--- config.mk ---
export PLATFORM = ihp-sg13g2
export DESIGN_NAME = move_sequencer
export DESIGN_NICKNAME = d
export VERILOG_FILES = /design/src/rtl/chess_pkg.sv /design/src/rtl/promote_unit.sv /design/src/rtl/move_sequencer.sv
export SDC_FILE = /design/constraint.sdc
export NUM_CORES = 1
export LEC_CHECK = 0
export CAP_MARGIN = 20
export CORE_ASPECT_RATIO = 1.25
export CORE_UTILIZATION = 35
export CTS_BUF_LIST = sg13g2_buf_4 sg13g2_buf_8
export CTS_CLUSTER_DIAMETER = 200
export CTS_CLUSTER_SIZE = 5
export DETAILED_ROUTE_END_ITERATION = 7
export DONT_BUFFER_PORTS = 1
export GPL_TIMING_DRIVEN = 1
export SYNTH_ARGS = -nofsm -noshare
export SYNTH_HDL_FRONTEND = slang
export SYNTH_HIERARCHICAL = 1
export SYNTH_SLANG_ARGS = --single-unit
--- constraint.sdc ---
create_clock -name clk -period 3 [get_ports clk]
set_input_delay 0.15 -clock clk [delete_from_list [all_inputs] [get_ports clk]]
set_output_delay 0.15 -clock clk [all_outputs]
set_load 0.02 [all_outputs]
--- src/rtl/chess_pkg.sv ---
// rtl/chess_pkg.sv - piece codes, sequencer states and side-ownership helpers
package chess_pkg;

    localparam logic [3:0] EMPTY    = 4'd0;
    localparam logic [3:0] W_PAWN   = 4'd1;
    localparam logic [3:0] W_BISHOP = 4'd2;
    localparam logic [3:0] W_KNIGHT = 4'd3;
    localparam logic [3:0] W_ROOK   = 4'd4;
    localparam logic [3:0] W_QUEEN  = 4'd5;
    localparam logic [3:0] W_KING   = 4'd6;
    localparam logic [3:0] B_PAWN   = 4'd7;
    localparam logic [3:0] B_BISHOP = 4'd8;
    localparam logic [3:0] B_KNIGHT = 4'd9;
    localparam logic [3:0] B_ROOK   = 4'd10;
    localparam logic [3:0] B_QUEEN  = 4'd11;
    localparam logic [3:0] B_KING   = 4'd12;

    typedef enum logic [2:0] {
        S_IDLE,
        S_LOAD,
        S_WAIT,
        S_SHOW,
        S_WRITE_DST,
        S_CLEAR_SRC,
        S_COMMIT,
        S_OVER
    } state_t;

    function automatic logic is_white(input logic [3:0] code);
        return (code >= W_PAWN) && (code <= W_KING);
    endfunction

    function automatic logic is_black(input logic [3:0] code);
        return (code >= B_PAWN) && (code <= B_KING);
    endfunction

endpackage

--- src/rtl/promote_unit.sv ---
// rtl/promote_unit.sv - pawns reaching the far rank become queens of their colour
import chess_pkg::*;

module promote_unit (
    input  logic [3:0] code,
    input  logic [2:0] dst_row,
    output logic [3:0] promoted
);

    always_comb begin
        promoted = code;
        if (code == W_PAWN && dst_row == 3'd0) begin
            promoted = W_QUEEN;
        end else if (code == B_PAWN && dst_row == 3'd7) begin
            promoted = B_QUEEN;
        end
    end

endmodule

--- src/rtl/move_sequencer.sv ---
// rtl/move_sequencer.sv - click-driven select/validate/commit move controller
import chess_pkg::*;

module move_sequencer #(
    parameter int MOVE_LAT = 2
) (
    input  logic                 clk,
    input  logic                 rst,
    input  logic                 click_valid,
    input  logic [5:0]           click_pos,
    input  logic [7:0][7:0][3:0] board,
    input  logic [63:0]          possible_moves,
    output logic [3:0]           sel_figure,
    output logic [5:0]           sel_position,
    output logic [63:0]          highlight_mask,
    output logic                 board_we,
    output logic [5:0]           board_waddr,
    output logic [3:0]           board_wdata,
    output logic                 turn,
    output logic                 move_done,
    output logic                 illegal,
    output logic                 game_over
);

    localparam int CW = (MOVE_LAT > 1) ? $clog2(MOVE_LAT) : 1;

    state_t        state, state_next;
    logic [5:0]    src_pos, dst_pos;
    logic [3:0]    src_fig, cap;
    logic [CW-1:0] cnt;
    logic [3:0]    click_fig, promoted;
    logic          own, take_src, illegal_next, cap_king;

    assign click_fig = board[click_pos[5:3]][click_pos[2:0]];
    assign own       = turn ? is_black(click_fig) : is_white(click_fig);
    assign cap_king  = (cap == W_KING) || (cap == B_KING);

    promote_unit u_promote (
        .code     (src_fig),
        .dst_row  (dst_pos[5:3]),
        .promoted (promoted)
    );

    // Write port is decoded straight from the registered state.
    assign board_we    = (state == S_WRITE_DST) || (state == S_CLEAR_SRC);
    assign board_waddr = (state == S_WRITE_DST) ? dst_pos : src_pos;
    assign board_wdata = (state == S_WRITE_DST) ? promoted : EMPTY;
    assign move_done   = (state == S_COMMIT);

    always_comb begin
        state_next   = state;
        take_src     = 1'b0;
        illegal_next = 1'b0;
        case (state)
            S_IDLE: begin
                if (click_valid) begin
                    if (own) begin
                        take_src   = 1'b1;
                        state_next = S_LOAD;
                    end else begin
                        illegal_next = 1'b1;
                    end
                end
            end
            S_LOAD: state_next = S_WAIT;
            S_WAIT: if (cnt == '0) state_next = S_SHOW;
            S_SHOW: begin
                if (click_valid) begin
                    if (click_pos == src_pos) begin
                        state_next = S_IDLE;
                    end else if (own) begin
                        take_src   = 1'b1;
                        state_next = S_LOAD;
                    end else if (highlight_mask[click_pos]) begin
                        state_next = S_WRITE_DST;
                    end else begin
                        illegal_next = 1'b1;
                    end
                end
            end
            S_WRITE_DST: state_next = S_CLEAR_SRC;
            S_CLEAR_SRC: state_next = S_COMMIT;
            S_COMMIT:    state_next = cap_king ? S_OVER : S_IDLE;
            S_OVER:      state_next = S_OVER;
            default:     state_next = S_IDLE;
        endcase
    end

    always_ff @(posedge clk) begin
        if (rst) begin
            state          <= S_IDLE;
            src_pos        <= '0;
            src_fig        <= EMPTY;
            dst_pos        <= '0;
            cap            <= EMPTY;
            cnt            <= '0;
            sel_figure     <= '0;
            sel_position   <= '0;
            highlight_mask <= '0;
            turn           <= 1'b0;
            illegal        <= 1'b0;
            game_over      <= 1'b0;
        end else begin
            state   <= state_next;
            illegal <= illegal_next;
            if (take_src) begin
                src_pos      <= click_pos;
                src_fig      <= click_fig;
                sel_figure   <= click_fig;
                sel_position <= click_pos;
            end
            case (state)
                S_LOAD: cnt <= CW'(MOVE_LAT - 1);
                S_WAIT: begin
                    if (cnt == '0) highlight_mask <= possible_moves;
                    else           cnt <= cnt - CW'(1);
                end
                S_SHOW: begin
                    if (state_next == S_IDLE || state_next == S_LOAD) begin
                        highlight_mask <= '0;
                    end
                    if (state_next == S_WRITE_DST) begin
                        dst_pos <= click_pos;
                        cap     <= click_fig;
                    end
                end
                S_COMMIT: begin
                    highlight_mask <= '0;
                    turn           <= ~turn;
                    if (cap_king) game_over <= 1'b1;
                end
                default: ;
            endcase
        end
    end

endmodule

==> flow_summary_export.csv, run 1 <==
group,metric,value,unit
job,drv_cap,0,
grt,grt_usage,0.100,
yosys,synth_area_leaders,"dfrbpq_1 (32%), mux4_1 (24%), nor2b_1 (6.2%)",
finish,area_growth,5.30,%
die,die_height,258,um
power,peakVddDrop,3.46,mV
sta,fin_skew,0.00419,ns
yosys,yosysWarningCount,4,
sta,drv_fanout,1,
sta,finalCritPeriodShare,0.759,
sta,finalSetupViolations,0,
yosys,synth.area.mux_share,0.279,
clock_tree,cts_buffers,17,
outcome,violations,"fanout limit",
route,remaining_drc_errors,0,
critical_path,path_cells,"mux4_1, and2_1, a21oi_1, o21ai_1, mux4_1, nand2b_1, nand4_1, buf_4, buf_1, nand2b_1, o21ai_1",
finish,final_util,0.376,
die,ioPinCount,418,
critical_path,required,3.09,ns
route,drt_pass1_iterations,4,
yosys,synth_largest_area_cell,"dfrbpq_1",
critical_path,crit_path_end_kind,"flop",
critical_path,cp.arrival,2.37,ns
critical_path,r2r_end,"highlight_mask[56]",
grt,grt_pass1_wl,59.1,mm
critical_path,slowest_stage,"nand4_1",
finish,layout-drive-gt1-share,0.0305,
critical_path,start_kind,"flop",
clock_tree,path_clk_slew,0.04,ns
clock_tree,htreeDepth,4,
critical_path,slowest_delay,0.48,ns
finish,nNetsFinal,1211,
route,num_vias,6569,
critical_path,path_max_fanout,7,
critical_path,cp_top_family,"simple AND/OR/NAND/NOR gates",
sta,hold_viol,0,
critical_path,rr_startpoint,"highlight_mask[35]",
die,initial_core_util,0.357,
power,p_leak,1.58,uW
die,core,0.0389,sq mm
yosys,synth_area_per_cell,17.5,sq um
yosys,ys_seq_area_frac,0.321,
clock_tree,clock_sinks,91,
sta,drv_slew,0,
critical_path,crit_type,"reg2reg",
grt,grt_max_degree,102,
yosys,synth_compound_area_frac,0.132,
die,row_count,58,
critical_path,timing.reg2reg.setup_slack,0.72,ns
sta,final.setup.tns,0,ns
route,drt-wirelength-per-cell,48.5,um
grt,antenna_found_initial,0,
route,vias_per_cell,7.42,
route,drtIter0Drc,430,
clock_tree,cts_buffer_depth,2,
yosys,synth_xor_area_frac,0.00941,
sta,finalCriticalPeriod,2.28,ns
sta,relSlewSlack,0.681,
finish,multi_input_area,0.00855,sq mm
critical_path,r2r_cells,11,
worst_hold_path,worstHoldStart,"rst",
critical_path,path_depth,11,
finish,diodes,0,
die,taps,0,
critical_path,worstPathBufferInverterCount,2,
grt,grt_pass1_vias,6757,
finish,fill_cells,2434,
critical_path,crit_path_end,"highlight_mask[56]",
clock_tree,ctsResizeCount,0,
clock_tree,cts-root-buf,"buf_8",
yosys,syn_inst,795,
critical_path,critPathLaunch,"highlight_mask[35]",
clock_tree,cts_tree,"built",
yosys,yosysTopAreaCellShare,0.321,
sta,rsz0062_at_grt,"no",
placed_design,hpwlAfterDp,35.5,mm
grt,grt-ovfl-total,0,
yosys,synth_comb_area_leader,"multiplexers",
power,p_per_area,231,mW/mm^2
route,postRouteAntennaNets,0,
yosys,ys.flop_type,"dfrbpq_1",
outcome,status,"finished with violations",
clock_tree,cts_setup_buffers,0,
sta,worstMarginPinSlew,0.801,ns
placed_design,port_buffers,0,
yosys,synth_seq_cells,91,
clock_tree,hold_buffers,0,
die,die_area,0.0550,sq mm
finish,seq_area,0.00446,sq mm
route,wirelength,43.0,mm
clock_tree,clk_latency,0.23,ns
yosys,synth-simple-area-share,0.195,
sta,fmax,439,MHz
die,die_x,213,um
yosys,yosysUniqueCellTypes,34,
yosys,syn_area,0.0139,sq mm
placed_design,gp_congestion,0.565,
worst_hold_path,min_path_type,"in2reg",
[cell families (layout without fill, tap and decap cells)]
| group | after synthesis | after routing |
|---|---|---|
| and+or+nand+nor | 299 | 299 |
| xor gates and xnor gates | 9 | 9 |
| DFF | 91 | 91 |
| other | 1 | 91 |
| buffers and inverters | 96 | 96 |
| muxes | 117 | 117 |
| AOI/OAI and AO/OA | 182 | 182 |
[state kept, by name (all words and copies together), names as in the netlist]
register / cells
highlight_mask: 64
dst_pos: 6
src_pos: 6
cap: 4
src_fig: 4
state: 3
cnt: 1
game_over: 1
illegal: 1
turn: 1
[cell usage after synthesis (7+ instances only)]
cell type / number
nor2b_1: 95
dfrbpq_1: 91
mux4_1: 88
nand2b_1: 81
o21ai_1: 80
a22oi_1: 79
buf_1: 48
nor2_1: 32
mux2_1: 29
nand3_1: 25
buf_2: 19
nor3_1: 19
a21oi_1: 15
inv_1: 14
and2_1: 13
nor4_1: 9
buf_4: 8
nand2_1: 8
buf_8: 7
[where the power goes]
group          internal, uW  switching (uW)
clock network           418             323
registers              1810             157
logic                   339             324
[cells in the final DEF (no fill, tap or decap), types with 29 or more instances in the layout]
master,Yosys,layout
o21ai_1,80,80
nand2b_1,81,81
a22oi_1,79,79
mux4_1,88,88
tiehi,1,91
dfrbpq_1,91,91
buf_1,48,54
mux2_1,29,29
nor2_1,32,32
nor2b_1,95,95
[how the worst min path moves through the flow]
stage / end / slack, ns / cells past startpoint
2_1_floorplan: highlight_mask[19] / 0.29 / 2
3_3_place_gp: game_over / 0.28 / 1
3_5_place_dp: game_over / 0.29 / 1
4_1_cts: game_over / 0.03 / 1
5_1_grt: highlight_mask[32] / 0.03 / 2
6_report: cnt / 0.003 / 1
[layer usage]
| metal | track usage | up-vias | routed length [um] |
|---|---|---|---|
| Metal1 | - | 3211 | - |
| Metal2 | 0.241 | 3215 | 22700 |
| Metal3 | 0.164 | 141 | 19400 |
| Metal4 | 0.00145 | 2 | 698 |
| Metal5 | 0.000897 | - | 97 |
[area by class of cell]
class                           count  area share
Clock buffer                       17      0.0274
Clock inverter                      5     0.00186
Inverter                           14     0.00521
Multi-Input combinational cell    607       0.584
Sequential cell                    91       0.305
Tie cell                           91      0.0451
Timing Repair Buffer               60      0.0313
[per-stage QoR]
stage / power [uW] / setup WS [ns] / area [sq um] / hold WS (ns) / cells
floorplan: 2540 / 0.987 / 14500 / 0.291 / 885
detailed placement: 2650 / 0.562 / 14200 / 0.285 / 863
CTS: 3400 / 0.640 / 14600 / 0.0307 / 885
global placement: 2650 / 0.572 / 14200 / 0.281 / 863
finish: 3370 / 0.724 / 14600 / 0.00278 / 885
global route: 3520 / 0.483 / 14600 / 0.0343 / 885
(Power assumes the default switching activity.)
==> run 2, diff against run 1 <==
==> constraint.sdc (replaced) <==
create_clock -name clk -period 2.3 [get_ports clk]
set_input_delay 0.115 -clock clk [delete_from_list [all_inputs] [get_ports clk]]
set_output_delay 0.115 -clock clk [all_outputs]
set_load 0.02 [all_outputs]
==> run 2 against run 1 <==
The run ends with hold timing, fanout limit unresolved. Sequential share of layout area decreased by 1.4 points. Die area did not move. Wire length rose by 0.23%. Register-to-register slack got worse by 0.42 ns. Combinational power is 39% higher. Maximum frequency grew 14%. Clock power rose by 29%. Hold slack got worse by 0.023 ns. Critical endpoint is now highlight_mask[23]. Largest cell class unchanged. Highest routed layer unchanged.
==> flow_summary_export.csv, run 2 (synthesis gave the netlist of run 1 again) <==
group,metric,value,unit
critical_path,rr_startpoint,"highlight_mask[28]",
worst_hold_path,hold_path_end,"game_over",
power,pwr-share-comb,0.207,
critical_path,slowest_delay,0.27,ns
placed_design,gp_congestion,0.559,
clock_tree,hold_buffers,12,
critical_path,path_max_fanout,8,
critical_path,required,2.40,ns
finish,final_util,0.394,
die,taps,0,
job,drv_cap,0,
finish,largest_register_ffs,64,
sta,drv_slew,0,
placed_design,port_buffers,0,
clock_tree,path_clk_slew,0.03,ns
clock_tree,cts_buffers,17,
route,drtIter0Drc,395,
finish,diodes,0,
finish,multi_input_area,0.00855,sq mm
finish,layout_commonest_cell,"nor2b_1",
finish,area_growth,10.5,%
critical_path,crit_path_end_kind,"flop",
clock_tree,ctsResizeCount,0,
power,p_switching,1050,uW
die,initial_core_util,0.357,
grt,grt-ovfl-total,0,
finish,top_regs,"highlight_mask x64, dst_pos x6, src_pos x6",
power,p_seq_frac,0.578,
route,drt-wirelength-per-cell,46.0,um
finish,layout_common_cells,"nor2b_1 (95), dfrbpq_1 (91), tiehi (91)",
sta,fin_skew,0.0140,ns
route,vias_per_cell,7.31,
sta,hold_viol,7,
sta,drv_fanout,1,
die,die_x,213,um
finish,fill_cells,2390,
finish,nNetsFinal,1262,
critical_path,cp_common_cell,"mux4_1",
power,peakVddDrop,4.22,mV
critical_path,worstPathBufferInverterCount,3,
sta,finalCritPeriodShare,0.869,
critical_path,r2r_cells,10,
outcome,violations,"hold timing, fanout limit",
route,num_vias,6842,
sta,worstMarginPinSlew,0.446,ns
critical_path,slowest_stage,"mux4_1",
critical_path,r2r_end,"highlight_mask[23]",
clock_tree,clk_latency,0.24,ns
die,ioPinCount,418,
grt,grt_max_degree,102,
critical_path,critPathLaunch,"highlight_mask[28]",
sta,fmax,500,MHz
clock_tree,cts_buffer_depth,2,
placed_design,hpwlAfterDp,35.2,mm
clock_tree,clock_sinks,91,
finish,layout-drive-gt1-share,0.0321,
route,remaining_drc_errors,0,
critical_path,start_kind,"flop",
clock_tree,cts_tree,"built",
route,postRouteAntennaNets,0,
power,p_leak,1.56,uW
placed_design,dp_cells,877,
clock_tree,htreeDepth,4,
die,core,0.0389,sq mm
grt,antenna_found_initial,0,
sta,relSlewSlack,0.822,
die,die_area,0.0550,sq mm
critical_path,path_cells,"mux4_1, mux4_1, mux4_1, nand2b_1, nand4_1, buf_1, buf_4, buf_1, nand2b_1, o21ai_1",
sta,finalSetupViolations,0,
finish,finalNonFillerCells,936,
finish,seq_area,0.00446,sq mm
sta,whs,-0.0204,ns
sta,final.setup.tns,0,ns
critical_path,cp_top_family,"multiplexers",
critical_path,timing.reg2reg.setup_slack,0.30,ns
power,p_per_area,290,mW/mm^2
critical_path,crit_type,"reg2reg",
clock_tree,cts_setup_buffers,0,
worst_hold_path,min_path_cells,1,
route,drt_pass1_iterations,4,
die,die_height,258,um
worst_hold_path,worstHoldStart,"rst",
finish,top_register,"highlight_mask",
sta,rsz0062_at_grt,"no",
die,row_count,58,
critical_path,cp.arrival,2.10,ns
grt,grt_usage,0.101,
grt,grt_pass1_vias,6779,
worst_hold_path,min_path_type,"in2reg",
outcome,status,"finished with violations",
sta,finalCriticalPeriod,2.00,ns
route,wirelength,43.1,mm
grt,grt_pass1_wl,60.0,mm
clock_tree,cts-root-buf,"buf_8",
power,power.internal,3400,uW
power,p_clk_frac,0.215,
power,swShare,0.235,
[run 2: worst max path at each step]
stage,endpoint,slack [ns],cells past startpoint
global placement,highlight_mask[6],0.13,12
global route,highlight_mask[11],0.07,12
floorplan,cap[1],0.32,14
finish,highlight_mask[23],0.30,10
detailed placement,highlight_mask[6],0.06,12
CTS,highlight_mask[22],0.24,12
[run 2: area by class of cell]
cell class              instances  area share
tie cells                      91      0.0430
clock inverters                 5     0.00177
multi-input cells             607       0.557
repair buffers                111      0.0765
inverters                      14     0.00497
flip-flops and latches         91       0.290
clock buffers                  17      0.0261
[run 2: power groups by stage]
stage / logic [uW] / clock network [uW] / registers (uW)
after floorplan: 785 / 0 / 2520
after global placement: 868 / 0 / 2600
after detailed placement: 875 / 0 / 2600
after CTS: 893 / 976 / 2580
after global routing: 1010 / 1030 / 2590
final: 923 / 955 / 2570
[run 2: per-layer routing]
metal	vias to the layer above	track usage	wire [um]
Metal4	6	0.000483	882
Metal2	3361	0.243	22400
Metal3	153	0.165	19600
Metal5	-	0.00167	200
Metal1	3322	-	-
[run 2: through the flow]
step / total power [uW] / setup slack (ns) / hold WS [ns] / cell area (sq um)
2_1_floorplan: 3310 / 0.322 / 0.256 / 14500
3_3_place_gp: 3470 / 0.126 / 0.250 / 14300
3_5_place_dp: 3470 / 0.0625 / 0.262 / 14300
4_1_cts: 4450 / 0.236 / 0.000599 / 14900
5_1_grt: 4630 / 0.0748 / -0.00142 / 15300
6_report: 4450 / 0.302 / -0.0204 / 15300
[run 2: worst reg2reg max path, delay by kind of cell (launching register included)]
kind	cells	stage delay, ns
DFF	1	0.25
buffers and inverters	3	0.44
and+or+nand+nor	3	0.32
muxes	3	0.75
AOI/OAI and AO/OA	1	0.09
==> run 3, diff against run 2 <==
==> constraint.sdc (replaced) <==
create_clock -name clk -period 2.3 [get_ports clk]
set_input_delay 0.345 -clock clk [delete_from_list [all_inputs] [get_ports clk]]
set_output_delay 0.345 -clock clk [all_outputs]
set_load 0.02 [all_outputs]
==> run 3 against run 2 <==
The run ends with fanout limit unresolved. Die area unchanged. Worst setup slack worse by 0.041 ns. Non-clock buffer count shrank 31. Maximum frequency is 2.0% lower. Largest cell class unchanged. Largest power group unchanged.
==> flow_summary_export.csv, run 3 (synthesis gave the netlist of run 1 again) <==
group,metric,value,unit
sta,hold_viol,0,
finish,finalNonFillerCells,905,
sta,fmax,490,MHz
sta,finalCriticalPeriod,2.04,ns
critical_path,rr_startpoint,"src_pos[3]",
finish,layout-drive-gt1-share,0.0475,
clock_tree,path_clk_slew,0.03,ns
finish,layout_common_cells,"nor2b_1 (95), dfrbpq_1 (91), tiehi (91)",
critical_path,required,2.41,ns
clock_tree,htreeDepth,4,
outcome,status,"finished with violations",
clock_tree,cts_buffers,17,
critical_path,slowest_stage,"nor4_1",
finish,fin_area,0.0149,sq mm
power,p_per_area,298,mW/mm^2
clock_tree,clk_latency,0.23,ns
die,initial_core_util,0.357,
clock_tree,clock_sinks,91,
worst_hold_path,worstHoldStart,"rst",
critical_path,start_kind,"input port",
placed_design,dp_cells,883,
route,vias_per_cell,7.39,
finish,layout_commonest_cell,"nor2b_1",
route,num_vias,6687,
sta,rsz0062_at_grt,"no",
die,die_height,258,um
critical_path,cp_top_family,"simple AND/OR/NAND/NOR gates",
route,wirelength,42.7,mm
route,drtIter0Drc,398,
critical_path,cp.arrival,2.15,ns
sta,worst_slack,0.261,ns
sta,relSlewSlack,0.789,
outcome,violations,"fanout limit",
placed_design,gp_congestion,0.555,
grt,grt_max_degree,102,
sta,finalCritPeriodShare,0.887,
critical_path,path_max_fanout,21,
route,drt-wirelength-per-cell,47.2,um
route,remaining_drc_errors,0,
grt,grt_pass1_vias,6804,
job,drv_cap,0,
finish,final_util,0.383,
finish,top_register,"highlight_mask",
clock_tree,hold_buffers,0,
critical_path,path_cells,"inv_1, nor3_1, nor4_1, mux2_1, a221oi_1, and4_1, a221oi_1, buf_2, buf_1, buf_2, buf_1, nand2b_1, nand3_1",
die,die_area,0.0550,sq mm
critical_path,critPathLaunch,"click_pos[1]",
finish,diodes,0,
clock_tree,cts-root-buf,"buf_8",
grt,grt_pass1_wl,59.6,mm
power,peakVddDrop,5.88,mV
die,core,0.0389,sq mm
die,row_count,58,
finish,nNetsFinal,1231,
clock_tree,cts_buffer_depth,2,
finish,largest_register_ffs,64,
clock_tree,ctsResizeCount,0,
critical_path,crit_path_end_kind,"flop",
sta,fin_skew,0.00657,ns
finish,multi_input_area,0.00855,sq mm
critical_path,worstPathBufferInverterCount,5,
placed_design,dp_slack,-0.0361,ns
grt,grt_usage,0.0999,
sta,finalSetupViolations,0,
finish,seq_area,0.00446,sq mm
critical_path,slowest_delay,0.30,ns
grt,grt-ovfl-total,0,
worst_hold_path,min_path_type,"in2reg",
finish,top_regs,"highlight_mask x64, dst_pos x6, src_pos x6",
die,taps,0,
route,drt_pass1_iterations,4,
sta,drv_fanout,1,
critical_path,crit_type,"in2reg",
power,p_leak,1.57,uW
die,ioPinCount,418,
placed_design,place_area,0.0145,sq mm
finish,area_growth,7.25,%
clock_tree,cts_setup_buffers,0,
sta,drv_slew,0,
grt,antenna_found_initial,0,
finish,fill_cells,2435,
placed_design,hpwlAfterDp,35.2,mm
clock_tree,cts_tree,"built",
die,die_x,213,um
route,postRouteAntennaNets,0,
sta,worstMarginPinSlew,0.528,ns
placed_design,port_buffers,0,
[run 3: changes by cell type in the layout (fill, tap and decap cells not counted)]
| cell | previous run | this run |
|---|---|---|
| dlygate4sd3_1 | 37 | 0 |
| buf_1 | 65 | 58 |
| buf_4 | 3 | 9 |
| buf_8 | 17 | 21 |
| buf_2 | 6 | 9 |
[run 3: power breakdown]
group	switching (uW)	total (uW)	internal, uW
registers	202	2560	2360
logic	427	917	489
clock network	412	959	545
[run 3: worst paths after layout]
check | to | slack, ns | depth (start not counted)
worst min-delay path | state[0] | 0.20 | 1
worst max register to register | src_pos[5] | 0.42 | 9
worst min register to register | cnt | 0.35 | 2
worst max-delay path | src_pos[2] | 0.26 | 13
[run 3: per-layer routing]
| layer | global-route usage | wire (um) |
|---|---|---|
| Metal2 | 0.238 | 21900 |
| Metal3 | 0.163 | 19500 |
| Metal4 | 0.00266 | 914 |
| Metal5 | 0.00307 | 339 |
[run 3: through the flow]
step	setup TNS (ns)	hold WS, ns	power, uW
2_1_floorplan	0	0.315	3310
3_3_place_gp	0	0.341	3500
3_5_place_dp	-0.120	0.341	3510
4_1_cts	0	0.225	4470
5_1_grt	0	0.220	4630
6_report	0	0.205	4440
[run 3: final cells by class]
class	count	area share
Clock buffer	17	0.0269
Clock inverter	5	0.00183
Inverter	14	0.00511
Multi-Input combinational cell	607	0.574
Sequential cell	91	0.299
Tie cell	91	0.0443
Timing Repair Buffer	80	0.0488
[run 3: worst reg2reg max path: cells and delay by family, from the launching register on]
kind | cells | stage delay, ns
simple gates | 5 | 0.65
compound gates | 2 | 0.42
xor+xnor | 1 | 0.17
buf+inv | 1 | 0.22
flops | 1 | 0.29
